This run uses the ASAP7 PDK with modified .lib files. The gates' delay, capacitance and power values were changed, so the results differ from those of the original ASAP7. The other PDK files (.lef, .gds, wire RC) are unchanged.

## src/rtl/fetch_unit.sv

```systemverilog
// Instruction fetch stage: one-outstanding-request memory handshake feeding an
// output slot plus a one-entry skid buffer, with redirect flush and discard.
module fetch_unit #(
    parameter logic [31:0] RESET_PC = 32'h0000_0000
) (
    input  logic        clock,
    input  logic        reset,
    input  logic        stall,
    input  logic        redirect,
    input  logic [31:0] redirect_pc,
    output logic        imem_req,
    output logic [31:0] imem_addr,
    input  logic        imem_ack,
    input  logic [31:0] imem_rdata,
    output logic [31:0] instr_out,
    output logic [31:0] PC_out,
    output logic [31:0] PC_plus4_out,
    output logic        valid_out
);

    typedef enum logic [1:0] {
        FETCH   = 2'd0,
        HOLD    = 2'd1,
        DISCARD = 2'd2
    } state_t;

    typedef struct packed {
        logic [31:0] instr;
        logic [31:0] pc;
        logic [31:0] pc4;
    } entry_t;

    state_t      state_q, state_d;
    logic [31:0] fetch_pc_q, fetch_pc_d;
    logic [31:0] disc_addr_q, disc_addr_d;
    entry_t      slot_q, slot_d;
    entry_t      skid_q, skid_d;
    logic        slot_valid_q, slot_valid_d;

    logic        xfer;
    logic        consume;
    entry_t      fetched;

    // DISCARD keeps presenting the abandoned address until its response lands.
    assign imem_req  = (state_q != HOLD);
    assign imem_addr = (state_q == DISCARD) ? disc_addr_q : fetch_pc_q;

    assign xfer    = imem_req & imem_ack;
    assign consume = slot_valid_q & ~stall;
    assign fetched = '{instr: imem_rdata, pc: fetch_pc_q, pc4: fetch_pc_q + 32'd4};

    // An empty slot is held at zero so the bubble outputs need no extra muxing.
    assign instr_out    = slot_q.instr;
    assign PC_out       = slot_q.pc;
    assign PC_plus4_out = slot_q.pc4;
    assign valid_out    = slot_valid_q;

    always_comb begin
        // NOTE: every next-state variable gets its hold value first, so no path
        // through the branches below can leave one unassigned and infer a latch.
        state_d      = state_q;
        fetch_pc_d   = fetch_pc_q;
        disc_addr_d  = disc_addr_q;
        slot_d       = slot_q;
        skid_d       = skid_q;
        slot_valid_d = slot_valid_q;

        if (redirect) begin
            slot_d       = '0;
            skid_d       = '0;
            slot_valid_d = 1'b0;
            fetch_pc_d   = redirect_pc;
            case (state_q)
                FETCH: begin
                    state_d     = xfer ? FETCH : DISCARD;
                    disc_addr_d = fetch_pc_q;
                end
                HOLD:    state_d = FETCH;
                // A response arriving now is the one being discarded.
                DISCARD: state_d = xfer ? FETCH : DISCARD;
                default: state_d = FETCH;
            endcase
        end else begin
            case (state_q)
                FETCH: begin
                    if (xfer) begin
                        fetch_pc_d = fetch_pc_q + 32'd4;
                        if (!slot_valid_q || consume) begin
                            slot_d       = fetched;
                            slot_valid_d = 1'b1;
                        end else begin
                            skid_d  = fetched;
                            state_d = HOLD;
                        end
                    end else if (consume) begin
                        slot_d       = '0;
                        slot_valid_d = 1'b0;
                    end
                end
                HOLD: begin
                    if (consume) begin
                        slot_d       = skid_q;
                        skid_d       = '0;
                        slot_valid_d = 1'b1;
                        state_d      = FETCH;
                    end
                end
                DISCARD: begin
                    if (xfer) state_d = FETCH;
                end
                default: state_d = FETCH;
            endcase
        end
    end

    // NOTE: state uses non-blocking assignments so every register samples the
    // pre-edge values regardless of statement order.
    always_ff @(posedge clock) begin
        if (reset) state_q <= FETCH;
        else       state_q <= state_d;
    end

    // NOTE: the data registers are reset as well because the outputs are
    // architecturally required to read zero while the slot is empty.
    always_ff @(posedge clock) begin
        if (reset) begin
            fetch_pc_q   <= RESET_PC;
            disc_addr_q  <= RESET_PC;
            slot_q       <= '0;
            skid_q       <= '0;
            slot_valid_q <= 1'b0;
        end else begin
            fetch_pc_q   <= fetch_pc_d;
            disc_addr_q  <= disc_addr_d;
            slot_q       <= slot_d;
            skid_q       <= skid_d;
            slot_valid_q <= slot_valid_d;
        end
    end

endmodule

```

## config.mk

```make
export PLATFORM = asap7
export DESIGN_NAME = fetch_unit
export DESIGN_NICKNAME = d
export VERILOG_FILES = /design/src/rtl/fetch_unit.sv
export SDC_FILE = /design/constraint.sdc
export NUM_CORES = 1
export LEC_CHECK = 0
export BC_NLDM_LIB_FILES = /design/modified/asap7sc7p5t_AO_RVT_FF_nldm_211120.lib /design/modified/asap7sc7p5t_INVBUF_RVT_FF_nldm_220122.lib /design/modified/asap7sc7p5t_OA_RVT_FF_nldm_211120.lib /design/modified/asap7sc7p5t_SIMPLE_RVT_FF_nldm_211120.lib /design/modified/asap7sc7p5t_SEQ_RVT_FF_nldm_220123.lib
export BUFFER_PORTS_ARGS = -buffer_cell BUFx2_ASAP7_75t_R
export CAP_MARGIN = 20
export CORE_MARGIN = 1
export CORE_UTILIZATION = 50
export CORNER = BC
export DETAILED_ROUTE_END_ITERATION = 6
export HOLD_SLACK_MARGIN = 12.0
export PLACE_DENSITY = 0.69
export SLEW_MARGIN = 5
export SYNTH_ARGS = -nofsm -noshare
export SYNTH_HDL_FRONTEND = slang
export SYNTH_SLANG_ARGS = --single-unit
```

## constraint.sdc

```tcl
# times in ps, capacitances in fF
create_clock -name clock -period 330 [get_ports clock]
set_clock_uncertainty 5 [all_clocks]
set_input_delay 66 -clock clock [delete_from_list [all_inputs] [get_ports clock]]
set_output_delay 66 -clock clock [all_outputs]
set_load 0.5 [all_outputs]
```

## asap7_excerpts/config.mk

```make
# From asap7/config.mk (excerpt)
# The design's config.mk overrides what is set with ?=.
export DONT_USE_CELLS          = *x1p*_ASAP7* *xp*_ASAP7*
export DONT_USE_CELLS          += SDF* ICG*
export PLACE_DENSITY ?= 0.60
export MIN_ROUTING_LAYER       ?= M2
export MIN_CLK_ROUTING_LAYER   ?= M4
export MAX_ROUTING_LAYER       ?= M7
```

## asap7_excerpts/tech.lef

```lef
# From asap7/lef/asap7_tech_1x_201209.lef (excerpt)
LAYER M1
  TYPE ROUTING ;
  DIRECTION VERTICAL ;
  PITCH 0.036 ;
  WIDTH 0.018 ;
END M1
LAYER M2
  TYPE ROUTING ;
  DIRECTION HORIZONTAL ;
  WIDTH 0.018 ;
  PITCH 0.045 0.036 ;
END M2
LAYER M3
  TYPE ROUTING ;
  DIRECTION VERTICAL ;
  PITCH 0.036 ;
  WIDTH 0.018 ;
END M3
LAYER M4
  TYPE ROUTING ;
  DIRECTION HORIZONTAL ;
  PITCH 0.048 ;
  WIDTH 0.024 ;
END M4
LAYER M5
  TYPE ROUTING ;
  DIRECTION VERTICAL ;
  PITCH 0.048 ;
  WIDTH 0.024 ;
END M5
LAYER M6
  TYPE ROUTING ;
  DIRECTION HORIZONTAL ;
  PITCH 0.064 ;
  WIDTH 0.032 ;
END M6
LAYER M7
  TYPE ROUTING ;
  DIRECTION VERTICAL ;
  PITCH 0.064 ;
  WIDTH 0.032 ;
  TYPE ROUTING ;
  DIRECTION VERTICAL ;
END M7
# From asap7/lef/asap7sc7p5t_28_R_1x_220121a.lef (excerpt)
SITE asap7sc7p5t
  CLASS CORE ;
  SIZE 0.054 BY 0.270 ;
END asap7sc7p5t
```

## asap7_excerpts/setRC.tcl

```tcl
# From asap7/setRC.tcl (excerpt)
# kohm/um and fF/um, for estimates until the routed wires are extracted.
set_layer_rc -layer M2 -resistance 4.62311E-02 -capacitance 1.84542E-01
set_layer_rc -layer M3 -resistance 3.63251E-02 -capacitance 1.53955E-01
set_layer_rc -layer M4 -resistance 2.03083E-02 -capacitance 1.89434E-01
set_layer_rc -layer M5 -resistance 1.93005E-02 -capacitance 1.71593E-01
set_layer_rc -layer M6 -resistance 1.18619E-02 -capacitance 1.76146E-01
set_layer_rc -layer M7 -resistance 1.25311E-02 -capacitance 1.47030E-01
set_wire_rc -signal -resistance 3.23151E-02 -capacitance 1.73323E-01
set_wire_rc -clock -resistance 5.13971E-02 -capacitance 1.44549E-01
```

## asap7_excerpts/modified/cells.lib

```liberty
/* modified .lib: these are not the original PDK's values */
/* An excerpt, not the whole library; the values are the modified ones that the flow read. It holds,
   for a selection of cell families, the type with the most instances after synthesis (run 1). Some
   cells of the worst setup path after layout (run 1) are included. Delay tables are given for some
   arcs of that path, cut to the rows and columns near its slews and loads. Of an arc's conditions,
   only those that set its delay on the path are kept. The other tables are samples, cut to their
   first index points. All files have the units and conditions of the first. Other cells, attributes
   and tables are omitted. */
/* /design/modified/asap7sc7p5t_AO_RVT_FF_nldm_211120.lib (modified) */
library (asap7sc7p5t_AO_RVT_FF_nldm_211120) {
  delay_model : table_lookup;
  capacitive_load_unit (1,ff);
  leakage_power_unit : "1pW";
  time_unit : "1ps";
  voltage_unit : "1V";
  nom_voltage : 0.77;
  lu_table_template (delay_template_7x7_x1) {
    variable_1 : input_net_transition;
    variable_2 : total_output_net_capacitance;
  }
  cell (AO21x1_ASAP7_75t_R) {
    area : 0.08748;
    pin (Y) {
      direction : output;
      function : "(A1 * A2) + (B)";
      timing () {
        related_pin : "A2";
        timing_sense : positive_unate;
        timing_type : combinational;
        cell_fall (delay_template_7x7_x1) {
          index_1 ("20, 40, 80, 160");
          index_2 ("0.72, 1.44, 2.88");
          values ( \
            "13.468, 15.1563, 18.0779", \
            "16.3011, 18.0379, 20.989", \
            "20.4103, 22.2277, 25.2793", \
            "26.3161, 28.3156, 31.5217" \
          );
        }
      }
    }
    pin (A1) {
      direction : input;
      capacitance : 0.551807;
    }
    pin (A2) {
      direction : input;
      capacitance : 0.564414;
    }
    pin (B) {
      direction : input;
      capacitance : 0.564672;
    }
  }
  cell (AO221x1_ASAP7_75t_R) {
    area : 0.1458;
    leakage_power () {
      value : 126.544;
    }
    pin (Y) {
      direction : output;
      function : "(A1 * A2) + (B1 * B2) + (C)";
    }
    pin (A1) {
      direction : input;
      capacitance : 0.466714;
    }
    pin (A2) {
      direction : input;
      capacitance : 0.436289;
    }
    pin (B1) {
      direction : input;
      capacitance : 0.507687;
    }
    pin (B2) {
      direction : input;
      capacitance : 0.478452;
    }
    pin (C) {
      direction : input;
      capacitance : 0.475627;
    }
  }
}
/* /design/modified/asap7sc7p5t_INVBUF_RVT_FF_nldm_220122.lib (modified) */
library (asap7sc7p5t_INVBUF_RVT_FF_nldm_211120) {
  lu_table_template (delay_template_7x7_x1) {
    variable_1 : input_net_transition;
    variable_2 : total_output_net_capacitance;
  }
  power_lut_template (power_template_7x7_x1) {
    variable_1 : input_transition_time;
    variable_2 : total_output_net_capacitance;
  }
  cell (BUFx2_ASAP7_75t_R) {
    area : 0.0729;
    leakage_power () {
      value : 93.0671;
    }
    pin (Y) {
      direction : output;
      function : "A";
      timing () {
        related_pin : "A";
        timing_sense : positive_unate;
        timing_type : combinational;
        cell_fall (delay_template_7x7_x1) {
          index_1 ("5, 10, 20");
          index_2 ("1.44, 2.88");
          values ( \
            "14.7346, 17.1661", \
            "16.5363, 18.9696", \
            "19.9745, 22.4173" \
          );
        }
      }
      internal_power () {
        related_pin : "A";
        rise_power (power_template_7x7_x1) {
          index_1 ("5, 10, 20");
          index_2 ("1.44, 2.88, 5.76");
          values ( \
            "0.11716, 0.122506, 0.128181", \
            "0.113653, 0.118308, 0.123711", \
            "0.110675, 0.113928, 0.116822" \
          );
        }
      }
    }
    pin (A) {
      direction : input;
      capacitance : 0.530879;
    }
  }
  cell (BUFx4f_ASAP7_75t_R) {
    area : 0.11664;
    pin (Y) {
      direction : output;
      function : "A";
      timing () {
        related_pin : "A";
        timing_sense : positive_unate;
        timing_type : combinational;
        cell_fall (delay_template_7x7_x1) {
          index_1 ("20, 40, 80");
          index_2 ("23.04, 46.08");
          values ( \
            "33.4733, 48.4287", \
            "38.9396, 53.8624", \
            "46.4242, 61.398" \
          );
        }
      }
    }
    pin (A) {
      direction : input;
      capacitance : 1.00275;
    }
  }
  cell (INVx1_ASAP7_75t_R) {
    area : 0.04374;
    leakage_power () {
      value : 34.8993;
    }
    pin (Y) {
      direction : output;
      function : "!A";
      timing () {
        related_pin : "A";
        timing_sense : negative_unate;
        timing_type : combinational;
        cell_rise (delay_template_7x7_x1) {
          index_1 ("5, 10, 20");
          index_2 ("0.72, 1.44");
          values ( \
            "4.32437, 5.96865", \
            "5.55498, 7.36882", \
            "7.29653, 9.70586" \
          );
        }
      }
    }
    pin (A) {
      direction : input;
      capacitance : 0.540136;
    }
  }
}
/* /design/modified/asap7sc7p5t_OA_RVT_FF_nldm_211120.lib (modified) */
library (asap7sc7p5t_OA_RVT_FF_nldm_211120) {
  lu_table_template (delay_template_7x7_x1) {
    variable_1 : input_net_transition;
    variable_2 : total_output_net_capacitance;
  }
  power_lut_template (power_template_7x7_x1) {
    variable_1 : input_transition_time;
    variable_2 : total_output_net_capacitance;
  }
  cell (OA211x2_ASAP7_75t_R) {
    area : 0.11664;
    leakage_power () {
      value : 167.002;
    }
    pin (Y) {
      direction : output;
      function : "(A1 * B * C) + (A2 * B * C)";
      internal_power () {
        related_pin : "C";
        when : "(!A1 * A2 * B)";
        rise_power (power_template_7x7_x1) {
          index_1 ("5, 10, 20");
          index_2 ("1.44, 2.88, 5.76");
          values ( \
            "0.227359, 0.233302, 0.24245", \
            "0.22525, 0.230993, 0.24022", \
            "0.222633, 0.227485, 0.230314" \
          );
        }
      }
    }
    pin (A1) {
      direction : input;
      capacitance : 0.443756;
    }
    pin (A2) {
      direction : input;
      capacitance : 0.467744;
    }
    pin (B) {
      direction : input;
      capacitance : 0.358354;
    }
    pin (C) {
      direction : input;
      capacitance : 0.366754;
    }
  }
  cell (OA21x2_ASAP7_75t_R) {
    area : 0.10206;
    pin (Y) {
      direction : output;
      function : "(A1 * B) + (A2 * B)";
      timing () {
        related_pin : "B";
        timing_sense : positive_unate;
        timing_type : combinational;
        when : "(A1 * A2)";
        cell_fall (delay_template_7x7_x1) {
          index_1 ("5, 10, 20");
          index_2 ("1.44, 2.88");
          values ( \
            "13.3404, 15.5702", \
            "15.1247, 17.3268", \
            "18.3962, 20.6383" \
          );
        }
      }
    }
    pin (A1) {
      direction : input;
      capacitance : 0.507053;
    }
    pin (A2) {
      direction : input;
      capacitance : 0.531762;
    }
    pin (B) {
      direction : input;
      capacitance : 0.521783;
    }
  }
}
/* /design/modified/asap7sc7p5t_SIMPLE_RVT_FF_nldm_211120.lib (modified) */
library (asap7sc7p5t_SIMPLE_RVT_FF_nldm_250407) {
  lu_table_template (delay_template_7x7) {
    variable_1 : input_net_transition;
    variable_2 : total_output_net_capacitance;
  }
  cell (AND2x2_ASAP7_75t_R) {
    area : 0.08748;
    cell_leakage_power : 89.5617;
    leakage_power () {
      value : 89.5617;
    }
    pin (Y) {
      direction : output;
      function : "(A * B)";
      timing () {
        related_pin : "A";
        timing_sense : positive_unate;
        timing_type : combinational;
        cell_rise (delay_template_7x7) {
          index_1 ("5, 10, 20");
          index_2 ("1.44, 2.88, 5.76");
          values ( \
            "12.9006, 15.1096, 18.9201", \
            "13.7617, 15.9686, 19.774", \
            "15.2984, 17.517, 21.3338" \
          );
        }
      }
    }
    pin (A) {
      direction : input;
      capacitance : 0.492008;
    }
    pin (B) {
      direction : input;
      capacitance : 0.502;
    }
  }
  cell (NAND2x1_ASAP7_75t_R) {
    area : 0.08748;
    cell_leakage_power : 72.2926;
    leakage_power () {
      value : 72.2926;
    }
    pin (Y) {
      direction : output;
      function : "(!A) + (!B)";
      timing () {
        related_pin : "A";
        timing_sense : negative_unate;
        timing_type : combinational;
        cell_rise (delay_template_7x7) {
          index_1 ("5, 10, 20");
          index_2 ("0.72, 1.44, 2.88");
          values ( \
            "7.75494, 9.7572, 13.6493", \
            "9.39398, 11.4082, 15.3268", \
            "12.2943, 14.6909, 18.764" \
          );
        }
      }
    }
    pin (A) {
      direction : input;
      capacitance : 0.927923;
    }
    pin (B) {
      direction : input;
      capacitance : 0.929273;
    }
  }
  cell (NOR2x1_ASAP7_75t_R) {
    area : 0.08748;
    cell_leakage_power : 65.1395;
    leakage_power () {
      value : 65.1395;
    }
    pin (Y) {
      direction : output;
      function : "(!A * !B)";
      timing () {
        related_pin : "A";
        timing_sense : negative_unate;
        timing_type : combinational;
        cell_rise (delay_template_7x7) {
          index_1 ("5, 10");
          index_2 ("0.72, 1.44");
          values ( \
            "8.44325, 10.794", \
            "9.95984, 12.3856" \
          );
        }
      }
    }
    pin (A) {
      direction : input;
      capacitance : 0.81708;
    }
    pin (B) {
      direction : input;
      capacitance : 0.828143;
    }
  }
  cell (OR3x1_ASAP7_75t_R) {
    area : 0.08748;
    cell_leakage_power : 95.3768;
    leakage_power () {
      value : 95.3768;
    }
    pin (Y) {
      direction : output;
      function : "(A) + (B) + (C)";
      timing () {
        related_pin : "A";
        timing_sense : positive_unate;
        timing_type : combinational;
        cell_rise (delay_template_7x7) {
          index_1 ("5, 10");
          index_2 ("0.72, 1.44");
          values ( \
            "7.589, 9.17024", \
            "8.65807, 10.2413" \
          );
        }
      }
    }
    pin (A) {
      direction : input;
      capacitance : 0.627547;
    }
    pin (B) {
      direction : input;
      capacitance : 0.58866;
    }
    pin (C) {
      direction : input;
      capacitance : 0.620417;
    }
  }
  cell (XOR2x2_ASAP7_75t_R) {
    area : 0.16038;
    cell_leakage_power : 198.727;
    leakage_power () {
      value : 198.727;
    }
    pin (Y) {
      direction : output;
      function : "(A * !B) + (!A * B)";
      timing () {
        related_pin : "A";
        timing_sense : non_unate;
        timing_type : combinational;
        cell_rise (delay_template_7x7) {
          index_1 ("5, 10, 20");
          index_2 ("1.44, 2.88, 5.76");
          values ( \
            "17.6032, 19.5733, 22.927", \
            "18.7214, 20.6946, 24.0476", \
            "20.666, 22.6409, 25.9961" \
          );
        }
      }
    }
    pin (A) {
      direction : input;
      capacitance : 1.0257;
    }
    pin (B) {
      direction : input;
      capacitance : 1.11419;
    }
  }
}
/* /design/modified/asap7sc7p5t_SEQ_RVT_FF_nldm_220123.lib (modified) */
library (asap7sc7p5t_SEQ_RVT_FF_nldm_220123) {
  lu_table_template (delay_template_7x7) {
    variable_1 : input_net_transition;
    variable_2 : total_output_net_capacitance;
  }
  power_lut_template (passive_power_template_7x1) {
    variable_1 : input_transition_time;
  }
  cell (DFFHQNx1_ASAP7_75t_R) {
    area : 0.2916;
    leakage_power () {
      value : 242.624;
    }
    pin (QN) {
      direction : output;
      function : "IQN";
    }
    pin (CLK) {
      direction : input;
      capacitance : 0.448929;
      internal_power () {
        when : "(!D * !QN)";
        fall_power (passive_power_template_7x1) {
          index_1 ("5, 10");
          values ( \
            "0.540154, 0.535794" \
          );
        }
      }
    }
    pin (D) {
      direction : input;
      capacitance : 0.534361;
    }
    ff (IQN,IQNN) {
      clocked_on : "CLK";
      next_state : "!D";
    }
  }
  cell (DFFHQNx2_ASAP7_75t_R) {
    area : 0.30618;
    pin (QN) {
      direction : output;
      function : "IQN";
      timing () {
        related_pin : "CLK";
        timing_sense : non_unate;
        timing_type : rising_edge;
        cell_fall (delay_template_7x7) {
          index_1 ("10, 20");
          index_2 ("5.76, 11.52, 23.04");
          values ( \
            "64.0353, 76.0776, 95.5329", \
            "67.3966, 79.4397, 98.8957" \
          );
        }
      }
    }
    pin (CLK) {
      direction : input;
      capacitance : 0.448885;
    }
    pin (D) {
      direction : input;
      capacitance : 0.534536;
    }
    ff (IQN,IQNN) {
      clocked_on : "CLK";
      next_state : "!D";
    }
  }
}
```

# results with the modified .lib
### The excerpt's cells in the synthesized netlist (run 1)

Instances and area:

| cell | number | area of all instances (sq um) |
|---|---|---|
| DFFHQNx1 | 255 | 74.358 |
| INVx1 | 250 | 10.935 |
| BUFx2 | 243 | 17.715 |
| OA211x2 | 124 | 14.463 |
| AND2x2 | 89 | 7.786 |
| AO221x1 | 79 | 11.518 |
| OA21x2 | 58 | 5.919 |
| AO21x1 | 57 | 4.986 |
| NAND2x1 | 53 | 4.636 |
| OR3x1 | 27 | 2.362 |
| NOR2x1 | 23 | 2.012 |
| XOR2x2 | 10 | 1.604 |
| BUFx4f | 2 | 0.233 |
| types not in the excerpt (24) | 252 | 30.705 |
| total | 1522 | 189.234 |

### Slew, load and delay along the final worst setup path (run 1)

With extracted wires. A load is pins plus wire; the timer also models wire resistance, so a delay can differ from the table's value at that load.

| launch | value |
|---|---|
| kind | flip-flop to output port |
| launch clock arrival | 80.8 ps |

Arcs:

| cell | pins | transitions | input wire delay (ps) | input slew (ps) | output load (fF) | cell delay (ps) |
|---|---|---|---|---|---|---|
| DFFHQNx2 | CLK -> QN | rise -> fall | 0.0 | 12.5 | 9.42 | 71.8 |
| BUFx4f | A -> Y | fall -> fall | 1.2 | 49.7 | 24.68 | 35.8 |
| AO21x1 | A2 -> Y | fall -> fall | 14.2 | 60.2 | 0.61 | 18.1 |
| OA21x2 | B -> Y | fall -> fall | 0.0 | 6.1 | 1.01 | 13.0 |
| BUFx2 | A -> Y | fall -> fall | 0.1 | 8.8 | 0.72 | 14.9 |

| at the end point | value |
|---|---|
| arrival | 250.1 ps |
| required time | 259.0 ps |
| setup slack | 8.9 ps |

# results with the modified .lib
==> results of run 1 <==
==> worst paths after layout <==
check / from / to / slack (ps)
worst max-delay path: state_q[0]$_SDFFE_PP0P_ / imem_addr[9] / 9
worst max register to register: state_q[1]$_SDFFE_PP0P_ / instr_out[28]$_SDFFE_PP0P_ / 61
worst min register to register: skid_q[22]$_SDFFE_PP0P_ / skid_q[22]$_SDFFE_PP0P_ / 36
worst min-delay path: redirect_pc[17] / fetch_pc_q[17]$_SDFFE_PP0P_ / 17
==> logic make-up (layout without fill, tap and decap cells) <==
family | Yosys count | count (layout) | synth area share, %
buffers and inverters | 518 | 660 | 16.9
AOI/OAI and AO/OA | 473 | 473 | 30.1
and+or+nand+nor | 260 | 260 | 12.4
DFF | 255 | 255 | 39.3
xor gates and xnor gates | 16 | 16 | 1.36
==> per-layer routing <==
layer / GRT usage, % / vias to the layer above / part of all wire (%)
M1: - / 5335 / -
M2: 27.9 / 7557 / 40
M3: 21.5 / 952 / 46
M4: 3.54 / 160 / 12
M5: 2.30 / 0 / 3.1
M6: 0 / 0 / 0
M7: 0 / - / 0
==> critical path, stage by stage (launching register included) <==
cell      delay [ps]
DFFHQNx2          72
BUFx4f            36
AO21x1            18
OA21x2            13
BUFx2             15
==> flip-flops by register name, summed over array words and instances, names as in the netlist <==
register / flops
PC_out: 32
PC_plus4_out: 30
disc_addr_q: 32
fetch_pc_q: 32
instr_out: 32
skid_q: 94
state_q: 2
valid_out: 1
==> area by class of cell <==
class / count / area share, %
clock buffer: 53 / 3.98
clock inverter: 1 / 0.0351
inverter: 251 / 5.29
multi-input combinational: 749 / 40.0
sequential: 255 / 35.8
tap: 142 / 1.99
timing repair buffer: 355 / 12.9
==> Yosys cell counts (all sizes together) (26+ instances only) <==
library cell,number
AND2,89
AND3,26
AO21,57
AO22,52
AO221,79
AO32,31
BUF,267
DFFHQN,255
INV,251
NAND2,53
OA21,58
OA211,124
OAI22,34
OR3,30
==> repair_timing <==
item	in CTS	in global routing
endpoints found under the setup margin	22	32
resized for setup	2	2
pin swaps	0	0
endpoints found under the hold margin	96	2
setup buffers	0	2
hold buffers	125	2
==> where the power goes <==
| part | switching, mW | internal [mW] |
|---|---|---|
| registers | 0.0326 | 0.905 |
| clock network | 0.386 | 0.330 |
| logic | 0.179 | 0.149 |
==> flow_summary_export.csv, run 1 <==
group,metric,value,unit
routing,dr_wl_m4,512,um
floorplanning,rows,71,
timing,holdWs,16.6,ps
final_layout,post-route-util,55.9,%
final_layout,n_antenna_cell,0,
timing,relSlewSlack,63.2,%
critical_path,path_max_fanout,32,
floorplanning,core,372,um2
routing,drc,0,
power_and_ir_drop,powerDensity,9540,nW/um2
global_routing,overflow,0,
yosys,synth-seq-area-share,39.3,%
global_routing,grt_pass1_wl,6780,um
routing,vias_per_cell,7.75,
placement,portBuffers,198,
placement,pre_cts_slack,54.1,ps
final_layout,final_cells,1806,
placement,gp_congestion,0.558,
timing,max_freq,3.11,GHz
clock_tree,numClockSinks,255,
placement,placedCellCount,1623,
routing,routedWlPerCell,2.47,um
clock_tree,clkSlewWorstSetupHoldPaths,12,ps
critical_path,cp-start-kind,"register",
yosys,yosysTopAreaCell,"DFFHQNx1",
yosys,syn_area_per_cell,0.124,um2
power_and_ir_drop,ir_drop,0.00346,V
final_layout,fill_cells,2002,
yosys,synth_top_area_share,39.3,%
power_and_ir_drop,power_leakage,172,nW
final_layout,syn_to_final_growth,9.78,%
critical_path,worst-r2r-cell-count,6,
final_layout,multi_input_area,83.0,um2
final_layout,final_common_cell,"BUFx2",
timing,finalSetupViolCount,0,
flow_run,cap_violations,0,
timing,rsz0062_at_grt,"false",
yosys,synthArstFlopShare,0,%
yosys,synth_cell_types,37,
timing,setup_ws,8.88,ps
routing,drt_first_pass_iters,4,
placement,post_dp_cell_area,190,um2
timing,tightest_slew,118,ps
floorplanning,dieArea,460,um2
global_routing,grt_usage,11.3,%
yosys,synth_area,189,um2
final_layout,layout.nets,1711,
timing,hold_violations,0,
clock_tree,clk_latency,83,ps
final_layout,fin_area,208,um2
placement,detailed_place_hpwl,2860,um
routing,wl_m2,1770,um
routing,antenna_left,0,
timing,setup_tns,0,ps
floorplanning,ioPinCount,199,
yosys,yosysWarnings,1,
yosys,synth_cells,1522,
run_status,outcome,"finished clean",
floorplanning,die_x,21.5,um
routing,wl_m3,2040,um
routing,vias,14000,
critical_path,cp.required,259,ps
min_path,hold_depth,5,
global_routing,grt_max_degree,101,
final_layout,seqCellArea,74.4,um2
power_and_ir_drop,power,1.98,mW
routing,finalWirelength,4450,um
floorplanning,die_h,21.5,um
yosys,synth.area.top_cells,"DFFHQNx1 39%, BUFx2 9.4%, OA211x2 7.6%",
clock_tree,cts_root_buf,"BUFx4",
global_routing,grt_pass1_vias,12600,
critical_path,arrival,250,ps
min_path,hold_path_class,"in -> reg",
floorplanning,initial_utilization,50.9,%
yosys,ys.flop_type,"DFFHQNx1",
clock_tree,clk_path_buf_depth,3,
clock_tree,cts_buffers,30,
final_layout,layout_common_cells,"335 x BUFx2, 253 x DFFHQNx1, 250 x INVx1, 124 x OA211x2, 89 x AND2x2",
clock_tree,htree_levels,1,
critical_path,worstSetupPathType,"reg -> out",
timing,finalCriticalPeriod,321,ps
timing,finalCritPeriodShare,97.3,%
critical_path,endpoint_kind,"output port",
routing,drt-initial-drc-count,298,
final_layout,drive_gt1_share,42.9,%
yosys,synth-seq-cells,255,
timing,finalMaxSlewViolations,0,
yosys,syn-num-nets,1591,
clock_tree,cts_tree,"built",
No activity file was read; power rests on OpenSTA's default activity.
==> inputs of run 2 (changes only) <==
--- a/config.mk
+++ b/config.mk
@@ -9,11 +9,11 @@
 export BUFFER_PORTS_ARGS = -buffer_cell BUFx2_ASAP7_75t_R
 export CAP_MARGIN = 20
 export CORE_MARGIN = 1
-export CORE_UTILIZATION = 50
+export CORE_UTILIZATION = 63
 export CORNER = BC
 export DETAILED_ROUTE_END_ITERATION = 6
 export HOLD_SLACK_MARGIN = 12.0
-export PLACE_DENSITY = 0.69
+export PLACE_DENSITY = 0.84
 export SLEW_MARGIN = 5
 export SYNTH_ARGS = -nofsm -noshare
 export SYNTH_HDL_FRONTEND = slang
# results with the modified .lib
==> flow_summary_export.csv, run 2 (synthesis gave the netlist of run 1 again) <==
group,metric,value,unit
global_routing,overflow,0,
routing,drt_first_pass_iters,4,
floorplanning,initial_utilization,64.4,%
clock_tree,numClockSinks,255,
routing,routedWlPerCell,2.34,um
critical_path,cp.required,259,ps
power_and_ir_drop,netSwitchingFraction,30.4,%
final_layout,fill_cells,1456,
routing,dr_wl_m4,623,um
min_path,hold_end,"fetch_pc_q[18]$_SDFFE_PP0P_",
critical_path,worstSetupPathType,"reg -> out",
placement,detailed_place_hpwl,2730,um
final_layout,layout_common_cells,"336 x BUFx2, 255 x DFFHQNx1, 250 x INVx1, 124 x OA211x2, 89 x AND2x2",
critical_path,critical_path.cell_chain,"INVx4, NAND2x1, BUFx3, OA21x2, BUFx2",
run_status,outcome,"finished clean",
timing,relSlewSlack,45.7,%
timing,finalCriticalPeriod,321,ps
global_routing,grt_max_degree,87,
clock_tree,cts_root_buf,"BUFx4",
power_and_ir_drop,ir_drop,0.00343,V
power_and_ir_drop,power_leakage,170,nW
routing,antenna_left,0,
timing,finalCritPeriodShare,97.4,%
floorplanning,dieArea,374,um2
critical_path,path_max_fanout,37,
final_layout,syn_to_final_growth,8.81,%
clock_tree,cts_tree,"built",
power_and_ir_drop,p_int,1.33,mW
power_and_ir_drop,power_frac_comb,16.9,%
routing,wl_m2,1460,um
critical_path,regToRegStartpoint,"state_q[0]$_SDFFE_PP0P_",
timing,hold_violations,0,
timing,max_freq,3.11,GHz
final_layout,top_register,"skid_q",
power_and_ir_drop,p_clk_share,33.9,%
critical_path,endpoint_kind,"output port",
critical_path,cp_slowest_cell,"DFFHQNx1",
routing,vias,14200,
clock_tree,clkSlewWorstSetupHoldPaths,13,ps
routing,drc,0,
critical_path,critPathBufInv,3,
placement,gp_congestion,0.575,
critical_path,rrSetupSlack,69,ps
critical_path,arrival,250,ps
final_layout,post-route-util,70.1,%
final_layout,layout.nets,1710,
power_and_ir_drop,p_seq_share,49.2,%
critical_path,cp.depth,5,
final_layout,largest_reg_flops,94,
flow_run,cap_violations,0,
floorplanning,core,294,um2
routing,drt-initial-drc-count,526,
critical_path,crit_family,"buffers and inverters",
min_path,hold_start,"redirect_pc[18]",
routing,top_layer,"M5",
floorplanning,rows,63,
power_and_ir_drop,power,1.91,mW
global_routing,grt_pass1_wl,6420,um
final_layout,final_cells,1784,
power_and_ir_drop,powerDensity,9290,nW/um2
routing,finalWirelength,4170,um
critical_path,slowest_delay,54,ps
min_path,hold_depth,5,
critical_path,cp-start-kind,"register",
timing,finalMaxSlewViolations,0,
timing,rsz0062_at_grt,"false",
placement,post_dp_cell_area,189,um2
timing,setup_tns,0,ps
placement,placedCellCount,1608,
floorplanning,ioPinCount,199,
final_layout,final_common_cell,"BUFx2",
power_and_ir_drop,p_sw,581,uW
timing,finalSetupViolCount,0,
clock_tree,post_cts.repair.setup_buffers,0,
clock_tree,cts_buffers,29,
final_layout,n_antenna_cell,0,
clock_tree,clk_latency,82,ps
global_routing,grt_usage,13.2,%
routing,vias_per_cell,7.98,
timing,tightest_slew,174,ps
critical_path,r2r-end,"skid_q[56]$_SDFFE_PP0P_",
global_routing,grt_pass1_vias,12800,
floorplanning,die_x,19.3,um
clock_tree,clk_path_buf_depth,3,
critical_path,worst-r2r-cell-count,6,
placement,portBuffers,198,
final_layout,drive_gt1_share,42.6,%
floorplanning,die_h,19.3,um
min_path,hold_path_class,"in -> reg",
final_layout,fin_area,206,um2
routing,wl_m3,1950,um
clock_tree,htree_levels,1,
[run 2: cell types whose count changed in the layout (fill, tap and decap cells not counted), sizes merged]
| cell | delta |
|---|---|
| INV | +1 |
| BUF | -7 |
[run 2: worst max-delay path by stage]
stage                         endpoint               startpoint
6_report                  imem_addr[5]  state_q[1]$_SDFFE_PP0P_
5_1_grt                   imem_addr[5]  state_q[1]$_SDFFE_PP0P_
3_5_place_dp   skid_q[50]$_SDFFE_PP0P_  state_q[0]$_SDFFE_PP0P_
4_1_cts                  imem_addr[15]  state_q[1]$_SDFFE_PP0P_
2_1_floorplan  PC_out[24]$_SDFFE_PP0P_                 imem_ack
3_3_place_gp   PC_out[24]$_SDFFE_PP0P_  state_q[1]$_SDFFE_PP0P_
[run 2: what timing repair did]
action	4_1_cts	5_1_grt
hold buffers	125	3
endpoints found under the hold margin	97	3
cloned	0	0
resized for setup	1	2
setup endpoints to repair	12	15
[run 2: stage by stage]
step / worst slack (ps) / hold WS (ps)
CTS: 4.83 / 12.1
detailed placement: 72.7 / 35.5
finish: 8.70 / 16.9
floorplan: 93.3 / 33.9
global placement: 74.4 / 34.6
global route: 0.131 / 13.9
[run 2: power groups by stage]
stage	clock network [mW]	logic (mW)	registers, mW
CTS	0.651	0.320	0.940
global placement	0	0.296	0.965
floorplan	0	0.268	0.947
detailed placement	0	0.299	0.966
finish	0.649	0.324	0.940
global route	0.685	0.341	0.942
[run 2: area by class of cell]
cell class                 count  area (um2)  share of cell area [%]
tap                          126        3.67                    1.78
sequential                   255        74.4                    36.1
clock inverter                 2       0.146                  0.0708
clock buffer                  46        6.98                    3.39
timing repair buffer         355        26.7                    13.0
inverter                     251        11.0                    5.35
multi-input combinational    749        83.0                    40.3
[run 2: worst reg2reg max path, stage delays in order, from the launching register on]
cell      delay [ps]
DFFHQNx1          77
BUFx3             37
NAND3x1           13
OR3x1             46
BUFx6f            35
OAI22x1           21
AND2x2            16
[run 2: layer usage]
layer	GRT usage (%)	vias up
M1	-	5328
M2	31.2	7483
M3	26.3	1255
M4	4.21	163
M5	2.69	0
M6	0	0
M7	0	-
==> inputs of run 3 (changes only) <==
--- a/config.mk
+++ b/config.mk
@@ -9,11 +9,12 @@
 export BUFFER_PORTS_ARGS = -buffer_cell BUFx2_ASAP7_75t_R
 export CAP_MARGIN = 20
 export CORE_MARGIN = 1
-export CORE_UTILIZATION = 63
+export CORE_UTILIZATION = 30
 export CORNER = BC
 export DETAILED_ROUTE_END_ITERATION = 6
 export HOLD_SLACK_MARGIN = 12.0
-export PLACE_DENSITY = 0.84
+export PLACE_DENSITY = 0.46
+export RECOVER_POWER = 25
 export SLEW_MARGIN = 5
 export SYNTH_ARGS = -nofsm -noshare
 export SYNTH_HDL_FRONTEND = slang
# results with the modified .lib
==> flow_summary_export.csv, run 3 (synthesis gave the netlist of run 1 again) <==
group,metric,value,unit
final_layout,top_register,"skid_q",
critical_path,arrival,247,ps
timing,finalCriticalPeriod,318,ps
timing,setup_tns,0,ps
final_layout,largest_reg_flops,94,
timing,finalCritPeriodShare,96.2,%
timing,max_freq,3.15,GHz
critical_path,path_max_fanout,37,
final_layout,drive_gt1_share,39.8,%
clock_tree,numClockSinks,255,
global_routing,grt_pass1_wl,7510,um
final_layout,layout.nets,1641,
final_layout,n_antenna_cell,0,
timing,finalMaxSlewViolations,0,
floorplanning,die_x,27.1,um
critical_path,critical_path.cell_chain,"INVx3, NAND2x1, BUFx3, OA21x2, BUFx2",
clock_tree,cts_root_buf,"BUFx8",
power_and_ir_drop,powerDensity,9620,nW/um2
routing,finalWirelength,5190,um
placement,gp_congestion,0.544,
critical_path,worstSetupPathType,"reg -> out",
routing,drc,0,
clock_tree,clk_latency,72,ps
floorplanning,core,622,um2
critical_path,critPathBufInv,3,
placement,portBuffers,198,
critical_path,cp-start-kind,"register",
power_and_ir_drop,power_leakage,169,nW
critical_path,endpoint_kind,"output port",
global_routing,grt_pass1_vias,12200,
routing,routedWlPerCell,2.94,um
clock_tree,cts_tree,"built",
global_routing,grt_usage,8.20,%
timing,tightest_slew,185,ps
timing,relSlewSlack,42.2,%
floorplanning,die_h,27.1,um
floorplanning,initial_utilization,30.4,%
routing,vias_per_cell,7.69,
min_path,hold_path_class,"in -> reg",
floorplanning,ioPinCount,199,
floorplanning,rows,92,
clock_tree,clk_path_buf_depth,3,
routing,vias,13600,
timing,finalSetupViolCount,0,
flow_run,cap_violations,0,
critical_path,slowest_delay,52,ps
final_layout,fill_cells,2943,
final_layout,final_common_cell,"BUFx2",
critical_path,cp_slowest_cell,"DFFHQNx1",
timing,hold_violations,0,
final_layout,layout_common_cells,"268 x BUFx2, 255 x DFFHQNx1, 250 x INVx1, 124 x OA211x2, 89 x AND2x2",
power_and_ir_drop,power,1.96,mW
timing,rsz0062_at_grt,"false",
global_routing,grt_max_degree,87,
clock_tree,htree_levels,1,
routing,antenna_left,0,
power_and_ir_drop,ir_drop,0.00375,V
critical_path,cp.required,259,ps
final_layout,syn_to_final_growth,7.59,%
floorplanning,dieArea,735,um2
critical_path,crit_family,"buffers and inverters",
clock_tree,post_cts.repair.setup_buffers,0,
placement,detailed_place_hpwl,3400,um
clock_tree,clkSlewWorstSetupHoldPaths,14,ps
routing,drt_first_pass_iters,4,
global_routing,overflow,0,
routing,drt-initial-drc-count,308,
run_status,outcome,"finished clean",
clock_tree,cts_buffers,17,
==> run 3: cell count changes in the layout (fill, tap and decap cells not counted), sizes merged <==
cell     delta
INV         -1
BUF        -76
CKINVDC     +1
==> run 3: power by group <==
group	switching [mW]	leakage, nW	internal [mW]
Sequential	0.0330	67.2	0.905
Clock	0.410	6.99	0.283
Combinational	0.184	94.6	0.143
==> run 3: layout make-up <==
type,count,area (um2),share of cell area (%)
Tap cell,184,5.37,2.64
Multi-Input combinational cell,749,83.0,40.8
Clock inverter,2,0.481,0.236
Clock buffer,27,6.46,3.17
Timing Repair Buffer,298,22.9,11.2
Sequential cell,255,74.4,36.5
Inverter,251,11.0,5.41
==> run 3: what timing repair did <==
action | in CTS | in global routing
hold buffers | 60 | 0
endpoints found under the setup margin | 13 | 0
resized for setup | 1 | 0
hold endpoints to repair | 60 | 0
==> run 3: worst register-to-register path, stage by stage (launching register included) <==
cell      delay, ps
DFFHQNx1         72
BUFx2            46
OA21x2           46
BUFx6f           32
AO221x1          49
OA211x2          26
==> run 3: stage by stage <==
step	area, um2	cells	worst slack, ps	hold slack [ps]	util, %
floorplan	189	1522	93.3	33.9	-
global placement	192	1677	65.5	35.3	30.9
detailed placement	192	1677	65.9	35.4	30.9
CTS	204	1766	4.45	14.2	32.7
global route	204	1766	0.965	13.5	32.7
finish	204	1766	12.4	17.0	32.7
==> run 3: worst paths after layout <==
check | slack [ps] | end | cells after the start | start
hold / removal | 17 | fetch_pc_q[29]$_SDFFE_PP0P_ | 3 | redirect_pc[29]
hold reg to reg | 36 | skid_q[22]$_SDFFE_PP0P_ | 1 | skid_q[22]$_SDFFE_PP0P_
setup reg to reg | 49 | PC_out[3]$_SDFFE_PP0P_ | 5 | state_q[0]$_SDFFE_PP0P_
setup / recovery | 12 | imem_addr[22] | 5 | state_q[1]$_SDFFE_PP0P_
==> run 3: metal layers <==
| metal | up-vias | global-route usage [%] | share of wire (%) | wire length (um) |
|---|---|---|---|---|
| M1 | 5183 | - | - | - |
| M2 | 7598 | 20.2 | 44 | 2280 |
| M3 | 664 | 16.1 | 46 | 2390 |
| M4 | 140 | 2.08 | 7.4 | 383 |
| M5 | 0 | 1.54 | 2.6 | 134 |
| M6 | 0 | 0 | 0 | 0 |
| M7 | - | 0 | 0 | 0 |
